==> config.mk <==
export PLATFORM = asap7
export DESIGN_NAME = clk_div_gen
export DESIGN_NICKNAME = d
export VERILOG_FILES = /design/src/rtl/clk_div_pkg.sv /design/src/rtl/clk_div_chan.sv /design/src/rtl/clk_div_gen.sv
export SDC_FILE = /design/constraint.sdc
export NUM_CORES = 1
export LEC_CHECK = 0
export BUFFER_PORTS_ARGS = -buffer_cell BUFx2_ASAP7_75t_R
export CAP_MARGIN = 20
export CORE_MARGIN = 1
export CORE_UTILIZATION = 30
export CORNER = BC
export CTS_CLUSTER_DIAMETER = 5
export DETAILED_ROUTE_END_ITERATION = 8
export GPL_ROUTABILITY_DRIVEN = 0
export PLACE_DENSITY_LB_ADDON = 0.2
export SYNTH_ARGS = -nofsm -noshare
export SYNTH_HDL_FRONTEND = slang
export SYNTH_SLANG_ARGS = --single-unit
==> constraint.sdc <==
# times in ps, capacitances in fF
create_clock -name clk125 -period 330 [get_ports clk125]
set_input_delay 16.5 -clock clk125 [delete_from_list [all_inputs] [get_ports clk125]]
set_output_delay 16.5 -clock clk125 [all_outputs]
set_load 2 [all_outputs]
==> src/rtl/clk_div_pkg.sv <==
// Shared constants and helpers for the clk_div_gen divider channels.
// Covers reset defaults, period clamping and high-phase decode.
package clk_div_pkg;

  localparam int DEF_RST_PERIOD = 5;
  localparam int DEF_RST_HIGH   = 2;

  typedef enum logic [1:0] {
    HI_NORMAL     = 2'd0,
    HI_CONST_LOW  = 2'd1,
    HI_CONST_HIGH = 2'd2
  } high_mode_e;

  function automatic logic [31:0] clamp_period(input logic [31:0] p);
    return (p < 32'd2) ? 32'd2 : p;
  endfunction

  // p is expected to be already clamped
  function automatic high_mode_e decode_high(input logic [31:0] p, input logic [31:0] h);
    if (h == 32'd0)
      return HI_CONST_LOW;
    else if (h >= p)
      return HI_CONST_HIGH;
    else
      return HI_NORMAL;
  endfunction

endpackage

==> src/rtl/clk_div_chan.sv <==
// One divider channel: up-counter over the active period, shadow config that is
// applied only at a period boundary, and registered level plus edge strobes.
module clk_div_chan
  import clk_div_pkg::*;
#(
  parameter int CW         = 8,
  parameter int RST_PERIOD = DEF_RST_PERIOD,
  parameter int RST_HIGH   = DEF_RST_HIGH
) (
  input  logic          clk125,
  input  logic          rst,
  input  logic          en,
  input  logic [CW-1:0] period,
  input  logic [CW-1:0] high,
  input  logic          cfg_load,
  input  logic          sync,
  output logic          div_clk,
  output logic          div_rise,
  output logic          div_fall,
  output logic          cfg_pending
);

  localparam logic [CW-1:0] RST_P    = CW'(clamp_period(32'(RST_PERIOD)));
  localparam logic [CW-1:0] RST_H    = CW'(RST_HIGH);
  localparam high_mode_e    RST_MODE = decode_high(32'(RST_P), 32'(RST_H));

  logic [CW-1:0] cnt, cnt_n;
  logic [CW-1:0] pa, pa_n;
  logic [CW-1:0] ha, ha_n;
  logic [CW-1:0] ps, hs;
  high_mode_e    mode, mode_n;
  logic          pending, pend_n;
  logic          en_q;
  logic          clk_n, rise_n, fall_n;

  logic [CW-1:0] src_p, src_h, new_p;
  high_mode_e    new_mode;
  logic          wrap, apply;

  // A load arriving on the boundary cycle takes effect at that boundary.
  assign src_p    = cfg_load ? period : ps;
  assign src_h    = cfg_load ? high   : hs;
  assign new_p    = CW'(clamp_period(32'(src_p)));
  assign new_mode = decode_high(32'(new_p), 32'(src_h));
  assign wrap     = en_q && (cnt == pa - 1'b1);
  assign apply    = !en || !en_q || sync || wrap;

  always_comb begin
    cnt_n  = cnt + 1'b1;
    pa_n   = pa;
    ha_n   = ha;
    mode_n = mode;
    pend_n = pending | cfg_load;
    clk_n  = 1'b0;
    if (apply) begin
      cnt_n  = '0;
      pa_n   = new_p;
      ha_n   = src_h;
      mode_n = new_mode;
      pend_n = 1'b0;
    end
    if (en) begin
      case (mode_n)
        HI_CONST_HIGH: clk_n = 1'b1;
        HI_CONST_LOW:  clk_n = 1'b0;
        default:       clk_n = (cnt_n < ha_n);
      endcase
    end
    rise_n = clk_n & ~div_clk;
    fall_n = ~clk_n & div_clk;
  end

  always_ff @(posedge clk125) begin
    if (rst) begin
      cnt         <= '0;
      pa          <= RST_P;
      ha          <= RST_H;
      mode        <= RST_MODE;
      ps          <= CW'(RST_PERIOD);
      hs          <= RST_H;
      pending     <= 1'b0;
      en_q        <= 1'b0;
      div_clk     <= 1'b0;
      div_rise    <= 1'b0;
      div_fall    <= 1'b0;
    end else begin
      cnt      <= cnt_n;
      pa       <= pa_n;
      ha       <= ha_n;
      mode     <= mode_n;
      pending  <= pend_n;
      en_q     <= en;
      div_clk  <= clk_n;
      div_rise <= rise_n;
      div_fall <= fall_n;
      if (cfg_load) begin
        ps <= period;
        hs <= high;
      end
    end
  end

  assign cfg_pending = pending;

endmodule

==> src/rtl/clk_div_gen.sv <==
// Multi-channel clock divider on clk125: slices the config buses per channel
// and fans the common sync strobe out to every channel.
module clk_div_gen
  import clk_div_pkg::*;
#(
  parameter int NCH        = 2,
  parameter int CW         = 8,
  parameter int RST_PERIOD = DEF_RST_PERIOD,
  parameter int RST_HIGH   = DEF_RST_HIGH
) (
  input  logic              clk125,
  input  logic              rst,
  input  logic [NCH-1:0]    div_en,
  input  logic [NCH*CW-1:0] div_period,
  input  logic [NCH*CW-1:0] div_high,
  input  logic [NCH-1:0]    cfg_load,
  input  logic              sync,
  output logic [NCH-1:0]    div_clk,
  output logic [NCH-1:0]    div_rise,
  output logic [NCH-1:0]    div_fall,
  output logic [NCH-1:0]    cfg_pending
);

  for (genvar i = 0; i < NCH; i++) begin : g_chan
    clk_div_chan #(
      .CW         (CW),
      .RST_PERIOD (RST_PERIOD),
      .RST_HIGH   (RST_HIGH)
    ) u_chan (
      .clk125      (clk125),
      .rst         (rst),
      .en          (div_en[i]),
      .period      (div_period[i*CW +: CW]),
      .high        (div_high[i*CW +: CW]),
      .cfg_load    (cfg_load[i]),
      .sync        (sync),
      .div_clk     (div_clk[i]),
      .div_rise    (div_rise[i]),
      .div_fall    (div_fall[i]),
      .cfg_pending (cfg_pending[i])
    );
  end

endmodule

# After elaboration in Yosys (flattened, before gate mapping)
# Index checks and enable logic that the tools add are counted.
[totals]
elab_cells = 84
register_bits = 94
inputBits = 39
out_inout_bits = 8
[op_classes]
n_reduce_logical = 16
eq_ne = 6
n_lt_le_gt_ge = 6
bitwise = 10
mux = 20
addsub = 4
[ops]
columns = ["cell", "n"]
rows = [
  ["8-bit two-way mux", 10],
  ["8-bit by 1-bit adder with 8-bit output (second input constant)", 2],
  ["8-bit equality test", 2],
  ["8-bit >= comparator", 2],
  ["8-bit logical NOT", 2],
  ["8-bit by 2-bit less-than comparator with 1-bit output (second input constant)", 2],
  ["8-bit less-than comparator", 2],
  ["8-bit by 1-bit subtractor with 8-bit output (second input constant)", 2],
  ["2-bit two-way mux", 6],
  ["1-bit logical OR", 6],
  ["1-bit AND", 4],
  ["2-bit by 1-bit equality test with 1-bit output (second input constant)", 2],
  ["2-bit equality test (second input constant)", 2],
  ["1-bit logical NOT", 4],
  ["1-bit NOT", 4],
  ["1-bit one-hot mux with 2 select lines", 2],
  ["2-bit OR reduction", 2],
  ["1-bit logical AND", 2],
  ["1-bit two-way mux", 2],
  ["1-bit OR", 2],
]

# Logic depth before layout (Yosys ltp)
# Gate-level depths: netlist (run 1).
[logic_depth]
ltp_word = 12
depth_mapped = 12
ltp_nobuf = 10

# Hierarchy
# A second synthesis (run 1) with hierarchy kept.
[hier_totals]
hier_cells = 574
hier_area_um2 = 77.799
[by_module_without_submodules]
columns = ["mod", "cells_each", "seq_area_each_um2", "area_per_inst_um2", "instances"]
rows = [
  ["clk_div_chan", 287, 13.705, 38.899, 2],
]

# Worst setup path before layout (run 1)
# OpenSTA, ideal clock, no wires.
[synth_timing]
path_type = "reg-to-reg"
from = "reg g_chan[1].u_chan.pa[0]"
to = "reg g_chan[1].u_chan.div_rise"
path_buffers = 0
slack_ps = 25.7
arrival_ps = 289.4
path_stages_with_launch = 11
t_required_ps = 315.1
setup_time_ps = 14.9
period_less_slack_ps = 304.3
path_cell_list = "DFFHQNx1 AND4x1 XNOR2x1 OA21x2 AOI221x1 AOI21x1 OA21x2 OA211x2 OA222x2 OA21x2 AND2x4"
[synth_between]
elab_chain_cells = 9
word_cells_on_any_way = 13
classes_between = "1 x add/sub; 1 x order compare; 3 x eq/ne; 5 x mux; 1 x bitwise; 2 x reduce/logical"
[synth_lines]
columns = ["element", "line_no", "text"]
rows = [
  ["start: declaration", "clk_div_chan.sv:28", "logic [CW-1:0] pa, pa_n;"],
  ["start signal: assignment", "clk_div_chan.sv:88", "pa <= pa_n;"],
  ["8-bit by 1-bit subtractor with 8-bit output (*)", "clk_div_chan.sv:45", "assign wrap = en_q && (cnt == pa - 1'b1);"],
  ["8-bit equality test (*)", "clk_div_chan.sv:45", ""],
  ["1-bit logical AND (*)", "clk_div_chan.sv:45", ""],
  ["1-bit logical OR (*)", "clk_div_chan.sv:46", "assign apply = !en || !en_q || sync || wrap;"],
  ["8-bit two-way mux or 2-bit two-way mux (tied branches)", "clk_div_chan.sv:55", "if (apply) begin"],
  ["8-bit less-than comparator, or another cell as far along", "clk_div_chan.sv:66", "default: clk_n = (cnt_n < ha_n);"],
  ["1-bit one-hot mux with 2 select lines (*)", "clk_div_chan.sv:63", "case (mode_n)"],
  ["1-bit two-way mux (*)", "clk_div_chan.sv:62", "if (en) begin"],
  ["1-bit AND (*)", "clk_div_chan.sv:69", "rise_n = clk_n & ~div_clk;"],
  ["end signal: assignment", "clk_div_chan.sv:94", "div_rise <= rise_n;"],
  ["end: declaration", "clk_div_chan.sv:18", "output logic div_rise,"],
]
# Mark *: on every way between the ends. The rest lies on a longest branch, timed or not.
# A chain may end at the register's enable or synchronous reset.

# Worst setup path in the final report (run 1)
[layout_timing]
from = "reg g_chan[0].u_chan.cnt[1]"
to = "reg g_chan[0].u_chan.div_fall"
[layout_between]
elab_chain_cells = 9
word_cells_on_any_way = 14
classes_between = "1 x add/sub; 1 x order compare; 3 x eq/ne; 5 x mux; 2 x bitwise; 2 x reduce/logical"
[layout_lines]
columns = ["element", "line_no", "text"]
rows = [
  ["start: declaration", "clk_div_chan.sv:27", "logic [CW-1:0] cnt, cnt_n;"],
  ["start signal: assignment", "clk_div_chan.sv:87", "cnt <= cnt_n;"],
  ["parallel branches: the longest is 5 deep, another holds 8-bit by 1-bit adder with 8-bit output", "--", ""],
  ["1-bit one-hot mux with 2 select lines (*)", "clk_div_chan.sv:63", ""],
  ["1-bit two-way mux (*)", "clk_div_chan.sv:62", ""],
  ["1-bit NOT (*)", "clk_div_chan.sv:70", "fall_n = ~clk_n & div_clk;"],
  ["1-bit AND (*)", "clk_div_chan.sv:70", ""],
  ["end signal: assignment", "clk_div_chan.sv:95", "div_fall <= fall_n;"],
  ["end: declaration", "clk_div_chan.sv:19", "output logic div_fall,"],
]
# Every way passes the cells marked *.

==> flow_summary.rst, run 1 <==
.. list-table::
   :header-rows: 1

   * - Metric
     - Value
   * - Status
     - completed
   * - Nets in the synthesized netlist
     - 637
   * - Synth Register Bits
     - 94
   * - Hold_sp
     - div_high[4]
   * - DRC violations left
     - 0
   * - Worst path depth
     - 10
   * - Maximum count of clock buffers along a single path
     - 2
   * - Cells after Synth
     - 598
   * - Largest net degree at the start of global routing
     - 43
   * - Wire length of the first global-routing pass
     - 2590 um
   * - Remaining max-slew budget at the tightest pin
     - 0.709
   * - LEAKAGE
     - 55.2 nW
   * - Count of buffers inserted at the top-level ports
     - 46
   * - Setup Total Neg Slack
     - 0 ps
   * - Number of violations reported at the end of detailed-routing iteration 0
     - 108
   * - Number of standard-cell rows in the floorplan
     - 59
   * - Worst clock skew on the final layout
     - 4.05 ps
   * - Number of vias in the routed layout
     - 5368
   * - Ratio of final minimum period to clock period
     - 0.955
   * - Setup violation total in the final timing report
     - 0
   * - Min Tclk post-route
     - 315 ps
   * - Register-to-Register Setup Slack
     - 15 ps
   * - Final wirelength
     - 1600 um
   * - Area growth from synthesis to layout
     - 12.6%
   * - Endpoint of the worst hold path
     - g_chan[0].u_chan.hs[4]
   * - Worst setup path class
     - reg -> reg
   * - Initial standard-cell utilization of the core
     - 0.304
   * - Startpoint of the worst-slack reg-to-reg timing path
     - g_chan[0].u_chan.cnt[1]
   * - Data arrival time of the critical path
     - 353 ps
   * - Worst-path cell chain
     - OR3x1 > OR2x2 > OR2x2 > OR3x1 > XOR2x2 > XNOR2x2 > OR5x1 > AO22x1 > AO22x1 > AOI211x1
   * - Worst path required time
     - 367 ps
   * - Global Route Usage Sum
     - 0.0614
   * - Post-CTS resize count
     - 0
   * - Clock Sink Count
     - 94
   * - R2R cell count
     - 10
   * - Slew at the pin with the worst max-slew slack
     - 93.0 ps
   * - CORE AREA
     - 255 um2
   * - TritonCTS buffer count
     - 9
   * - Net count, final
     - 704
   * - Max-slew violations
     - 0
   * - Via count of the first global-routing pass
     - approximately 5.3k
   * - Final hold violation count
     - 0
   * - End of the worst register-to-register path
     - g_chan[0].u_chan.div_fall
   * - Sequential element share of the synthesized area
     - 0.353
   * - Root buffer cell
     - BUFx4
   * - Cell family contributing the most delay on the critical path
     - simple AND/OR/NAND/NOR gates
   * - VDD IR-drop max
     - about 3.4 mV
   * - Pre-Repair DR Iteration Count
     - 4
   * - Most common cell after layout, fill and taps aside
     - DFFHQNx1
   * - Cell with the largest stage delay on the worst path
     - DFFHQNx1
   * - RSZ-0062 raised after global routing
     - false
   * - Area of the die
     - 327 um2
   * - Distinct cell type count of the synthesized netlist
     - 38
   * - Boundary Pins
     - 47
   * - Post-synthesis area per instance
     - ~0.13 um2
   * - Ratio of cells with drive above 1 in the final layout
     - 0.409
   * - Routed wire length per instance
     - 2.03 um
   * - GR Overflow Total
     - 0
   * - Count of buffer and inverter cells on the critical path
     - 0
   * - Via density per instance
     - 6.81
   * - Routed Antenna Nets
     - 0
   * - Clock tree from TritonCTS
     - done
   * - Maximum clock frequency
     - approximately 3.2 GHz
   * - Critical Path Start Type
     - flip-flop
   * - Total chip power
     - 978 uW
   * - Yosys warning count
     - 1
   * - DP Wirelength
     - ~1200 um
   * - Area of the mapped netlist
     - slightly below 80 um2
   * - Height of the chip
     - 18.1 um
   * - Power per cell area
     - 11200 nW/um2
   * - Class of the most critical hold timing path
     - in -> reg
   * - Clock-pin slew on the worst setup and hold paths
     - 24 ps
   * - Type of element capturing the critical path
     - flip-flop
   * - Highest-count cells in the layout ignoring fill and taps
     - DFFHQNx1 (94), BUFx2 (79), NAND2x1 (57), INVx1 (42), NOR2x1 (40)
   * - Cells on Worst Hold Path
     - 3
   * - Die X
     - 18.1 um
   * - Final antenna diode count
     - 0
   * - Slowest stage delay, CP
     - 55 ps
   * - Maximum fanout along the worst path
     - 6
   * - Number of violations of the max-capacitance limit
     - 0
   * - H-tree levels
     - 3
   * - Source-to-sink clock delay at the later pin of the worst-skew pair
     - 51 ps
==> stage by stage <==
stage / hold slack (ps) / utilization / area [um2] / setup WS, ps / instances
2_1_floorplan: 12.4 / - / 77.6 / 25.7 / 598
3_3_place_gp: 34.1 / 0.325 / 83.0 / 22.2 / 740
3_5_place_dp: 34.0 / 0.325 / 83.0 / 20.4 / 740
4_1_cts: 0.139 / 0.342 / 87.3 / 13.7 / 787
5_1_grt: 0.272 / 0.342 / 87.4 / 5.45 / 788
6_report: 2.67 / 0.342 / 87.4 / 15.0 / 788
==> cell type report <==
cell class | count | area [um2]
clock buffer | 13 | 1.78
clock inverter | 3 | 0.262
fill | 1256 | 168
inverter | 42 | 1.84
multi-input combinational | 420 | 45.1
sequential | 94 | 27.4
tap | 118 | 3.44
timing repair buffer | 98 | 7.55
==> power breakdown <==
| group | internal [mW] | switching (mW) | leakage (nW) |
|---|---|---|---|
| logic | 0.108 | 0.100 | 38.5 |
| registers | 0.452 | 0.0191 | 15.0 |
| clock network | 0.143 | 0.156 | 1.70 |
==> synth_stat cells (all sizes together) <==
library cell  number  area share
AND2              39       0.045
AND3              29       0.033
AND4               5      0.0066
AND5               5      0.0075
AO21              37       0.042
AO211              5       0.015
AO22               7       0.012
AO221              6       0.011
AO32               1      0.0015
AOI21             10       0.015
AOI211             5       0.011
AOI22              4      0.0075
AOI221             2      0.0053
BUF               42       0.042
DFFHQN            94        0.35
INV               42       0.024
MAJ                2      0.0034
NAND2             57       0.064
NAND3              3      0.0062
NOR2              40       0.045
NOR3               2      0.0041
OA21              33       0.043
OA211             27       0.041
OA22               3      0.0056
OA222              2      0.0045
OA31               2      0.0056
OAI21              9       0.014
OAI22              4      0.0075
OR2               15       0.017
OR3               22       0.025
OR4                7      0.0092
OR5                4      0.0060
XNOR2             21       0.044
XOR2              12       0.025
==> what timing repair did <==
item	CTS	global route
setup buffers	0	0
endpoints found under the hold margin	34	1
hold buffers	31	1
==> cells by family (layout without fill, tap and decap cells) <==
kind of cell             Yosys count  count (layout)  share of synthesized area
AO/OA/AOI/OAI                    157             157                      0.241
AND/OR/NAND/NOR                  228             228                      0.268
buffers and inverters             84             156                     0.0656
adder cells (fa/ha/maj)            2               2                    0.00338
flip-flops                        94              94                      0.353
XOR/XNOR                          33              33                     0.0684
==> worst max path at each step <==
stage | start | to
global placement | g_chan[0].u_chan.pa[1] | g_chan[0].u_chan.div_rise
detailed placement | g_chan[0].u_chan.cnt[1] | g_chan[0].u_chan.div_rise
finish | g_chan[0].u_chan.cnt[1] | g_chan[0].u_chan.div_fall
CTS | g_chan[0].u_chan.cnt[1] | g_chan[0].u_chan.div_fall
global route | g_chan[0].u_chan.cnt[1] | g_chan[0].u_chan.div_fall
floorplan | g_chan[1].u_chan.pa[0] | g_chan[1].u_chan.div_rise
==> routing by layer <==
metal | track usage | wire length [um] | share of wire | vias up
M7 | 0 | 0 | 0 | -
M6 | 0 | 0 | 0 | 0
M5 | 0.00996 | 29 | 0.018 | 0
M4 | 0.0188 | 83 | 0.052 | 38
M3 | 0.133 | 832 | 0.52 | 209
M2 | 0.135 | 657 | 0.41 | 2928
M1 | - | - | - | 2193
==> worst register-to-register path, delay by kind of cell (launching register included) <==
family / cells / stage delay [ps]
AO/OA/AOI/OAI: 3 / 57
XOR/XNOR: 2 / 59
flip-flops: 1 / 55
AND/OR/NAND/NOR: 5 / 131
==> flip-flops by register name, indices dropped and copies added, names as in the netlist <==
signal / cells
g_chan.u_chan.hs: 16
g_chan.u_chan.div_fall: 2
g_chan.u_chan.cfg_pending: 2
g_chan.u_chan.ps: 16
g_chan.u_chan.pa: 16
g_chan.u_chan.div_clk: 2
g_chan.u_chan.cnt: 16
g_chan.u_chan.ha: 16
g_chan.u_chan.mode: 4
g_chan.u_chan.div_rise: 2
g_chan.u_chan.en_q: 2
No activity file was read; power rests on OpenSTA's default activity.
==> run 2, diff against run 1 <==
--- a/config.mk
+++ b/config.mk
@@ -5,6 +5,7 @@
 export SDC_FILE = /design/constraint.sdc
 export NUM_CORES = 1
 export LEC_CHECK = 0
+export ABC_AREA = 1
 export BUFFER_PORTS_ARGS = -buffer_cell BUFx2_ASAP7_75t_R
 export CAP_MARGIN = 20
 export CORE_MARGIN = 1
==> run 2 against run 1 <==
  * Clock skew increased by 1.1 ps
  * Sequential power fell by 1%
  * Core utilization up 0.42 points
  * Critical path type unchanged
==> flow_summary.rst, run 2 <==
.. list-table::
   :header-rows: 1

   * - Metric
     - Value
   * - Status
     - completed (unchanged)
   * - Count of buffers inserted at the top-level ports
     - 46 (unchanged)
   * - Most frequently used cell type in the post-synthesis netlist
     - NOR2x1 (was DFFHQNx1)
   * - Number of vias in the routed layout
     - 5675 (was 5368)
   * - Wire length of the first global-routing pass
     - 2730 um (was 2590 um)
   * - Area of the mapped netlist
     - 89.3 um2 (was 77.6 um2)
   * - Root buffer cell
     - BUFx4 (unchanged)
   * - Number of standard-cell rows in the floorplan
     - 63 (was 59)
   * - Post-route standard cell area excluding fillers
     - 101 um2 (was 87.4 um2)
   * - Int Pwr
     - 645 uW (was 703 uW)
   * - Power dissipated by switching net loads
     - 344 uW (was 275 uW)
   * - Ratio of final minimum period to clock period
     - 0.966 (was 0.955)
   * - Slew at the pin with the worst max-slew slack
     - 120 ps (was 93.0 ps)
   * - Height of the chip
     - 19.3 um (was 18.1 um)
   * - Layout filler cell count
     - 1441 (was 1256)
   * - Area growth from synthesis to layout
     - 13.6% (was 12.6%)
   * - Worst clock skew on the final layout
     - 5.13 ps (was 4.05 ps)
   * - Post-synth top cells
     - NOR2x1 (113), NAND2x1 (111), INVx1 (96) (was DFFHQNx1 (94), NAND2x1 (57), INVx1 (42))
   * - Via density per instance
     - 5.95 (was 6.81)
   * - DP Wirelength
     - 1310 um (was 1220 um)
   * - RSZ-0062 raised after global routing
     - true (was false)
   * - DRC violations left
     - 0 (unchanged)
   * - Placed cell count
     - 893 (was 740)
   * - GR Overflow Total
     - 0 (unchanged)
   * - Number of violations reported at the end of detailed-routing iteration 0
     - 63 (was 108)
   * - Boundary Pins
     - 47 (unchanged)
   * - Maximum clock frequency
     - 3.14 GHz (was 3.17 GHz)
   * - Area of the die
     - 371 um2 (was 327 um2)
   * - LEAKAGE
     - 62.3 nW (was 55.2 nW)
   * - Number of violations of the max-capacitance limit
     - 0 (unchanged)
   * - Setup Total Neg Slack
     - 0 ps (unchanged)
   * - Max-slew violations
     - 0 (unchanged)
   * - Worst path required time
     - 374 ps (was 367 ps)
   * - Most used flip-flop cell after synthesis
     - DFFHQNx1 (unchanged)
   * - Distinct cell type count of the synthesized netlist
     - 36 (was 38)
   * - Worst setup path class
     - reg -> reg (unchanged)
   * - Clock-pin slew on the worst setup and hold paths
     - 26 ps (was 24 ps)
   * - Maximum count of clock buffers along a single path
     - 2 (unchanged)
   * - Net count, final
     - 861 (was 704)
   * - Cell type with the largest total area after synthesis
     - DFFHQNx1 (unchanged)
   * - VDD IR-drop max
     - 2.02 mV (was 3.41 mV)
   * - Final antenna diode count
     - 0 (unchanged)
   * - Clock tree from TritonCTS
     - done (unchanged)
   * - Initial standard-cell utilization of the core
     - 0.305 (was 0.304)
   * - Setup violation total in the final timing report
     - 0 (unchanged)
   * - Fraction of power spent switching nets
     - 0.348 (was 0.281)
   * - Maximum fanout along the worst path
     - 14 (was 6)
   * - H-tree levels
     - 3 (unchanged)
   * - Type of element capturing the critical path
     - flip-flop (unchanged)
   * - Routed wire length per instance
     - 1.78 um (was 2.03 um)
   * - Highest-count cells in the layout ignoring fill and taps
     - NAND2x1 (111), NOR2x1 (111), INVx1 (96), DFFHQNx1 (91), BUFx2 (86) (was DFFHQNx1 (94), BUFx2 (79), NAND2x1 (57), INVx1 (42), NOR2x1 (40))
   * - Remaining max-slew budget at the tightest pin
     - 0.624 (was 0.709)
   * - Clock group share of total power
     - 0.270 (was 0.305)
   * - Via count of the first global-routing pass
     - 5595 (was 5250)
   * - Pre-Repair DR Iteration Count
     - 3 (was 4)
   * - Largest net degree at the start of global routing
     - 53 (was 43)
   * - Ratio of cells with drive above 1 in the final layout
     - 0.300 (was 0.409)
   * - Yosys warning count
     - 1 (unchanged)
   * - Clock Sink Count
     - 94 (unchanged)
   * - Final wirelength
     - 1700 um (was 1600 um)
   * - Global Route Usage Sum
     - 0.0586 (was 0.0614)
   * - Class of the most critical hold timing path
     - in -> reg (unchanged)
   * - Proportion of register bits with asynchronous set or reset after synthesis
     - 0 (unchanged)
   * - Top area cells in the synthesized netlist
     - DFFHQNx1 (31%), NOR2x1 (11%), NAND2x1 (11%) (was DFFHQNx1 (35%), NAND2x1 (6.4%), NOR2x1 (4.5%))
   * - Die X
     - 19.3 um (was 18.1 um)
   * - Post-synthesis area per instance
     - 0.121 um2 (was 0.130 um2)
   * - Source-to-sink clock delay at the later pin of the worst-skew pair
     - 52 ps (was 51 ps)
   * - Power per cell area
     - 9750 nW/um2 (was 11200 nW/um2)
   * - CORE AREA
     - 293 um2 (was 255 um2)
   * - Share of power burned in registers
     - 0.470 (was 0.482)
   * - Data arrival time of the critical path
     - 362 ps (was 353 ps)
   * - Cells after Synth
     - 741 (was 598)
   * - Combinational share of power
     - 0.260 (was 0.213)
   * - Post-layout utilization of the core
     - 0.346 (was 0.342)
   * - Sequential element share of the synthesized area
     - 0.307 (was 0.353)
   * - Critical Path Start Type
     - flip-flop (unchanged)
   * - Final hold violation count
     - 0 (unchanged)
   * - Routed Antenna Nets
     - 0 (unchanged)
   * - Synth Register Bits
     - 94 (unchanged)
   * - TritonCTS buffer count
     - 9 (unchanged)
   * - Cell area reported after detailed placement
     - 95.4 um2 (was 83.0 um2)
   * - Nets in the synthesized netlist
     - 780 (was 637)
   * - Finished Layout Cells
     - 953 (was 788)
   * - Min Tclk post-route
     - 319 ps (was 315 ps)
   * - Proportion of netlist area held by the largest area contributor
     - 0.307 (was 0.353)
run 2: cell types whose count changed after synthesis, sizes merged, moves of 10 or more:
cell and delta:
AND2 -19, AND3 -22, AO21 -23, AOI21 +33
INV +57, NAND2 +56, NAND3 +19, NOR2 +80
OA211 -25, OAI21 +48, OR2 -13, OR3 -21
XNOR2 -10, XOR2 +11
run 2: stage by stage:
stage / total power, mW / hold slack, ps / setup slack (ps)
floorplan: 0.693 / 19.3 / 12.8
global placement: 0.729 / 34.5 / 9.65
detailed placement: 0.728 / 34.4 / 6.76
CTS: 0.997 / 0.413 / 7.71
global route: 1.02 / 0.596 / -3.65
finish: 0.989 / 2.38 / 11.1
run 2: path summary, 6_finish.rpt:
check	startpoint	endpoint	slack, ps	cells after the start
setup / recovery	g_chan[1].u_chan.pa[1]	g_chan[1].u_chan.div_fall	11	17
hold / removal	div_period[9]	g_chan[1].u_chan.ps[1]	2	5
setup reg to reg	g_chan[1].u_chan.pa[1]	g_chan[1].u_chan.div_fall	11	17
hold reg to reg	g_chan[1].u_chan.ps[0]	g_chan[1].u_chan.ps[0]	47	2
run 2: per-layer routing:
metal | track usage | part of all wire | vias to the layer above | wire length, um
M7 | 0 | 0 | - | 0
M6 | 0 | 0 | 0 | 0
M5 | 0.0155 | 0.030 | 0 | 51
M4 | 0.0127 | 0.027 | 46 | 46
M3 | 0.132 | 0.53 | 102 | 900
M2 | 0.122 | 0.41 | 3035 | 699
M1 | - | - | 2492 | -
run 2: cell families (layout without fill, tap and decap cells):
group	Yosys count	after routing	share of synthesized area
AND/OR/NAND/NOR	300	301	0.326
AO/OA/AOI/OAI	171	171	0.216
buffers and inverters	140	225	0.0867
flip-flops	94	94	0.307
XOR/XNOR	34	34	0.0614
adder cells (fa/ha/maj)	2	2	0.00294
run 2: final cells by class:
type,instances,area [um2],area share
clock buffer,9,0.919,0.00905
clock inverter,7,1.56,0.0154
inverter,99,4.37,0.0431
multi-input combinational,508,54.5,0.537
sequential,94,27.5,0.271
tap,126,3.67,0.0362
timing repair buffer,110,9.01,0.0888
run 2: critical path, stage by stage, from the launching register on:
cell	delay [ps]
DFFHQNx2	56
BUFx4f	20
XNOR2x2	25
NOR2x1	9
NOR2x1	9
AOI21x1	11
NAND2x1	14
NOR2x2	12
AOI21x1	16
BUFx6f	22
NAND2x1	25
OAI21x1	14
NAND2x1	11
NAND2x1	8
OAI21x1	11
AOI21x1	10
OAI21x1	16
AND2x2	17
run 2: timing repair:
action	4_1_cts	5_1_grt
hold buffers	40	0
endpoints found under the setup margin	0	4
setup buffers	0	3
resized for setup	0	7
hold endpoints to repair	40	0
run 2: power by group through the flow:
stage          sequential, mW  clock [mW]  combinational, mW
5_1_grt                 0.467       0.286              0.271
3_3_place_gp            0.481           0              0.248
2_1_floorplan           0.479           0              0.214
6_report                0.465       0.267              0.257
3_5_place_dp            0.481           0              0.247
4_1_cts                 0.465       0.275              0.258
==> run 3, diff against run 2 <==
--- a/config.mk
+++ b/config.mk
@@ -11,6 +11,7 @@
 export CORE_MARGIN = 1
 export CORE_UTILIZATION = 30
 export CORNER = BC
+export CTS_BUF_LIST = BUFx8_ASAP7_75t_R BUFx16f_ASAP7_75t_R
 export CTS_CLUSTER_DIAMETER = 5
 export DETAILED_ROUTE_END_ITERATION = 8
 export GPL_ROUTABILITY_DRIVEN = 0
==> run 3 against run 2 <==
  * Core utilization decreased by 0.44 points
  * Via count decreased by 1.7%
  * Die area unchanged
  * Sequential share of layout area increased by 0.35 points
  * Total power increased by 5.8%
  * Sequential power about the same
  * Critical path type unchanged
==> flow_summary.rst, run 3 (same netlist as run 2, synthesis figures left out) <==
.. list-table::
   :header-rows: 1

   * - Metric
     - Value
   * - Status
     - completed (unchanged)
   * - Via density per instance
     - 6.03 (was 5.95)
   * - Highest-count cells in the layout ignoring fill and taps
     - NAND2x1 (110), NOR2x1 (110), INVx1 (95), DFFHQNx1 (91), BUFx2 (59) (was NAND2x1 (111), NOR2x1 (111), INVx1 (96), DFFHQNx1 (91), BUFx2 (86))
   * - Setup violation total in the final timing report
     - 0 (unchanged)
   * - Maximum clock frequency
     - 3.17 GHz (was 3.14 GHz)
   * - TritonCTS buffer count
     - 9 (unchanged)
   * - Critical Path Start Type
     - flip-flop (unchanged)
   * - Ratio of cells with drive above 1 in the final layout
     - 0.279 (was 0.300)
   * - Initial standard-cell utilization of the core
     - 0.305 (unchanged)
   * - Clock-pin slew on the worst setup and hold paths
     - 17 ps (was 26 ps)
   * - Area of the die
     - 371 um2 (unchanged)
   * - Worst path depth
     - 17 (unchanged)
   * - CORE AREA
     - 293 um2 (unchanged)
   * - Final wirelength
     - 1690 um (was 1700 um)
   * - Worst path required time
     - 365 ps (was 374 ps)
   * - DP Wirelength
     - 1310 um (unchanged)
   * - RSZ-0062 raised after global routing
     - false (was true)
   * - GR Overflow Total
     - 0 (unchanged)
   * - Data arrival time of the critical path
     - 351 ps (was 362 ps)
   * - Net count, final
     - 833 (was 861)
   * - Height of the chip
     - 19.3 um (unchanged)
   * - Boundary Pins
     - 47 (unchanged)
   * - Cell family contributing the most delay on the critical path
     - simple AND/OR/NAND/NOR gates (unchanged)
   * - Global Route Usage Sum
     - 0.0586 (unchanged)
   * - LEAKAGE
     - 61.8 nW (was 62.3 nW)
   * - Cells on Worst Hold Path
     - 5 (unchanged)
   * - Area growth from synthesis to layout
     - 12.1% (was 13.6%)
   * - Count of buffers inserted at the top-level ports
     - 46 (unchanged)
   * - Power per cell area
     - 10400 nW/um2 (was 9750 nW/um2)
   * - Remaining max-slew budget at the tightest pin
     - 0.653 (was 0.624)
   * - M3 demand-to-capacity share in global routing
     - 0.131 (was 0.132)
   * - Wire length of the first global-routing pass
     - 2720 um (was 2730 um)
   * - Final hold violation count
     - 0 (unchanged)
   * - Number of violations reported at the end of detailed-routing iteration 0
     - 66 (was 63)
   * - Max-slew violations
     - 0 (unchanged)
   * - Root buffer cell
     - BUFx8 (was BUFx4)
   * - Source-to-sink clock delay at the later pin of the worst-skew pair
     - 45 ps (was 52 ps)
   * - Routed wire length per instance
     - 1.83 um (was 1.78 um)
   * - Number of standard-cell rows in the floorplan
     - 63 (unchanged)
   * - Clock tree from TritonCTS
     - done (unchanged)
   * - Die X
     - 19.3 um (unchanged)
   * - Slew at the pin with the worst max-slew slack
     - 111 ps (was 120 ps)
   * - R2R cell count
     - 17 (unchanged)
   * - Type of element capturing the critical path
     - flip-flop (unchanged)
   * - Via count of the first global-routing pass
     - 5441 (was 5595)
   * - Worst clock skew on the final layout
     - 4.69 ps (was 5.13 ps)
   * - Class of the most critical hold timing path
     - in -> reg (unchanged)
   * - H-tree levels
     - 3 (unchanged)
   * - Ratio of final minimum period to clock period
     - 0.957 (was 0.966)
   * - DRC violations left
     - 0 (unchanged)
   * - VDD IR-drop max
     - 2.90 mV (was 2.02 mV)
   * - Slowest stage delay, CP
     - 55 ps (was 56 ps)
   * - Most crowded layer after global routing
     - M3 (unchanged)
   * - Number of vias in the routed layout
     - 5580 (was 5675)
   * - Cell with the largest stage delay on the worst path
     - DFFHQNx2 (unchanged)
   * - Routed Antenna Nets
     - 0 (unchanged)
   * - Global-route track usage on M2
     - 0.122 (about the same)
   * - Count of buffer and inverter cells on the critical path
     - 2 (unchanged)
   * - Most numerous cell on the critical path
     - NAND2x1 (unchanged)
   * - Worst setup path class
     - reg -> reg (unchanged)
   * - Final antenna diode count
     - 0 (unchanged)
   * - Maximum count of clock buffers along a single path
     - 2 (unchanged)
   * - Worst-path cell chain
     - BUFx6f > XNOR2x2 > NOR2x1 > NOR2x1 > AOI21x1 > NAND2x1 > NOR2x2 > AOI21x1 > BUFx6f > NAND2x1 > OAI21x1 > NAND2x1 > NAND2x1 > OAI21x1 > AOI21x1 > OAI21x1 > AND2x2 (was BUFx4f > XNOR2x2 > NOR2x1 > NOR2x1 > AOI21x1 > NAND2x1 > NOR2x2 > AOI21x1 > BUFx6f > NAND2x1 > OAI21x1 > NAND2x1 > NAND2x1 > OAI21x1 > AOI21x1 > OAI21x1 > AND2x2)
   * - Min Tclk post-route
     - 316 ps (was 319 ps)
   * - Number of violations of the max-capacitance limit
     - 0 (unchanged)
   * - Post-route standard cell area excluding fillers
     - 100 um2 (was 101 um2)
   * - Setup Total Neg Slack
     - 0 ps (unchanged)
   * - Clock Sink Count
     - 94 (unchanged)
   * - Pre-Repair DR Iteration Count
     - 2 (was 3)
   * - Largest net degree at the start of global routing
     - 53 (unchanged)
   * - Smallest hold slack
     - 2.75 ps (was 2.38 ps)
   * - Maximum fanout along the worst path
     - 14 (unchanged)
   * - GRT M4 Usage
     - 0.0123 (was 0.0127)
   * - Cell area reported after detailed placement
     - 95.4 um2 (unchanged)
==> run 3: layout make-up <==
type,count,area [um2]
multi-input cells,508,54.6
fillers,1431,193
clock buffers,9,1.57
clock inverters,7,1.56
inverters,99,4.39
well taps,126,3.67
flip-flops and latches,94,27.5
repair buffers,82,6.93
==> run 3: per-layer routing <==
metal | wire, um | part of all wire
M7 | 0 | 0
M6 | 0 | 0
M5 | 55 | 0.033
M4 | 47 | 0.028
M3 | 894 | 0.53
M2 | 692 | 0.41
==> run 3: report_power, final <==
part           switching (mW)  internal, mW  total (mW)  leakage, nW
clock                   0.186         0.143       0.329         1.99
combinational           0.147         0.103       0.250         44.8
sequential             0.0144         0.453       0.468         15.0
total                   0.347         0.699        1.05         61.8
==> run 3: repair_timing <==
item / CTS / global route
hold endpoints to repair: 11 / 0
gates resized for setup: 0 / 11
setup buffers: 0 / 2
hold buffers: 13 / 0
endpoints found under the setup margin: 0 / 4
==> run 3: worst paths after layout <==
path                                        startpoint                         to  slack (ps)
worst max-delay path            g_chan[1].u_chan.pa[1]  g_chan[1].u_chan.div_fall          14
worst min-delay path                     div_period[2]     g_chan[0].u_chan.ps[2]           3
worst max register to register  g_chan[1].u_chan.pa[1]  g_chan[1].u_chan.div_fall          14
worst min register to register  g_chan[1].u_chan.ps[0]     g_chan[1].u_chan.ps[0]          46
==> run 3: through the flow <==
step	power, mW	util	setup WS [ps]	std cells
2_1_floorplan	0.693	-	12.8	741
3_3_place_gp	0.729	0.325	9.65	893
3_5_place_dp	0.728	0.325	6.76	893
4_1_cts	1.05	0.339	9.55	922
5_1_grt	1.08	0.342	0.395	925
6_report	1.05	0.342	14.1	925
==> run 3: worst register-to-register path: stages (launching register included) <==
cell and delay, ps:
DFFHQNx2 55, BUFx6f 19, XNOR2x2 26, NOR2x1 9
NOR2x1 9, AOI21x1 11, NAND2x1 13, NOR2x2 12
AOI21x1 16, BUFx6f 21, NAND2x1 30, OAI21x1 14
NAND2x1 11, NAND2x1 8, OAI21x1 11, AOI21x1 10
OAI21x1 16, AND2x2 17
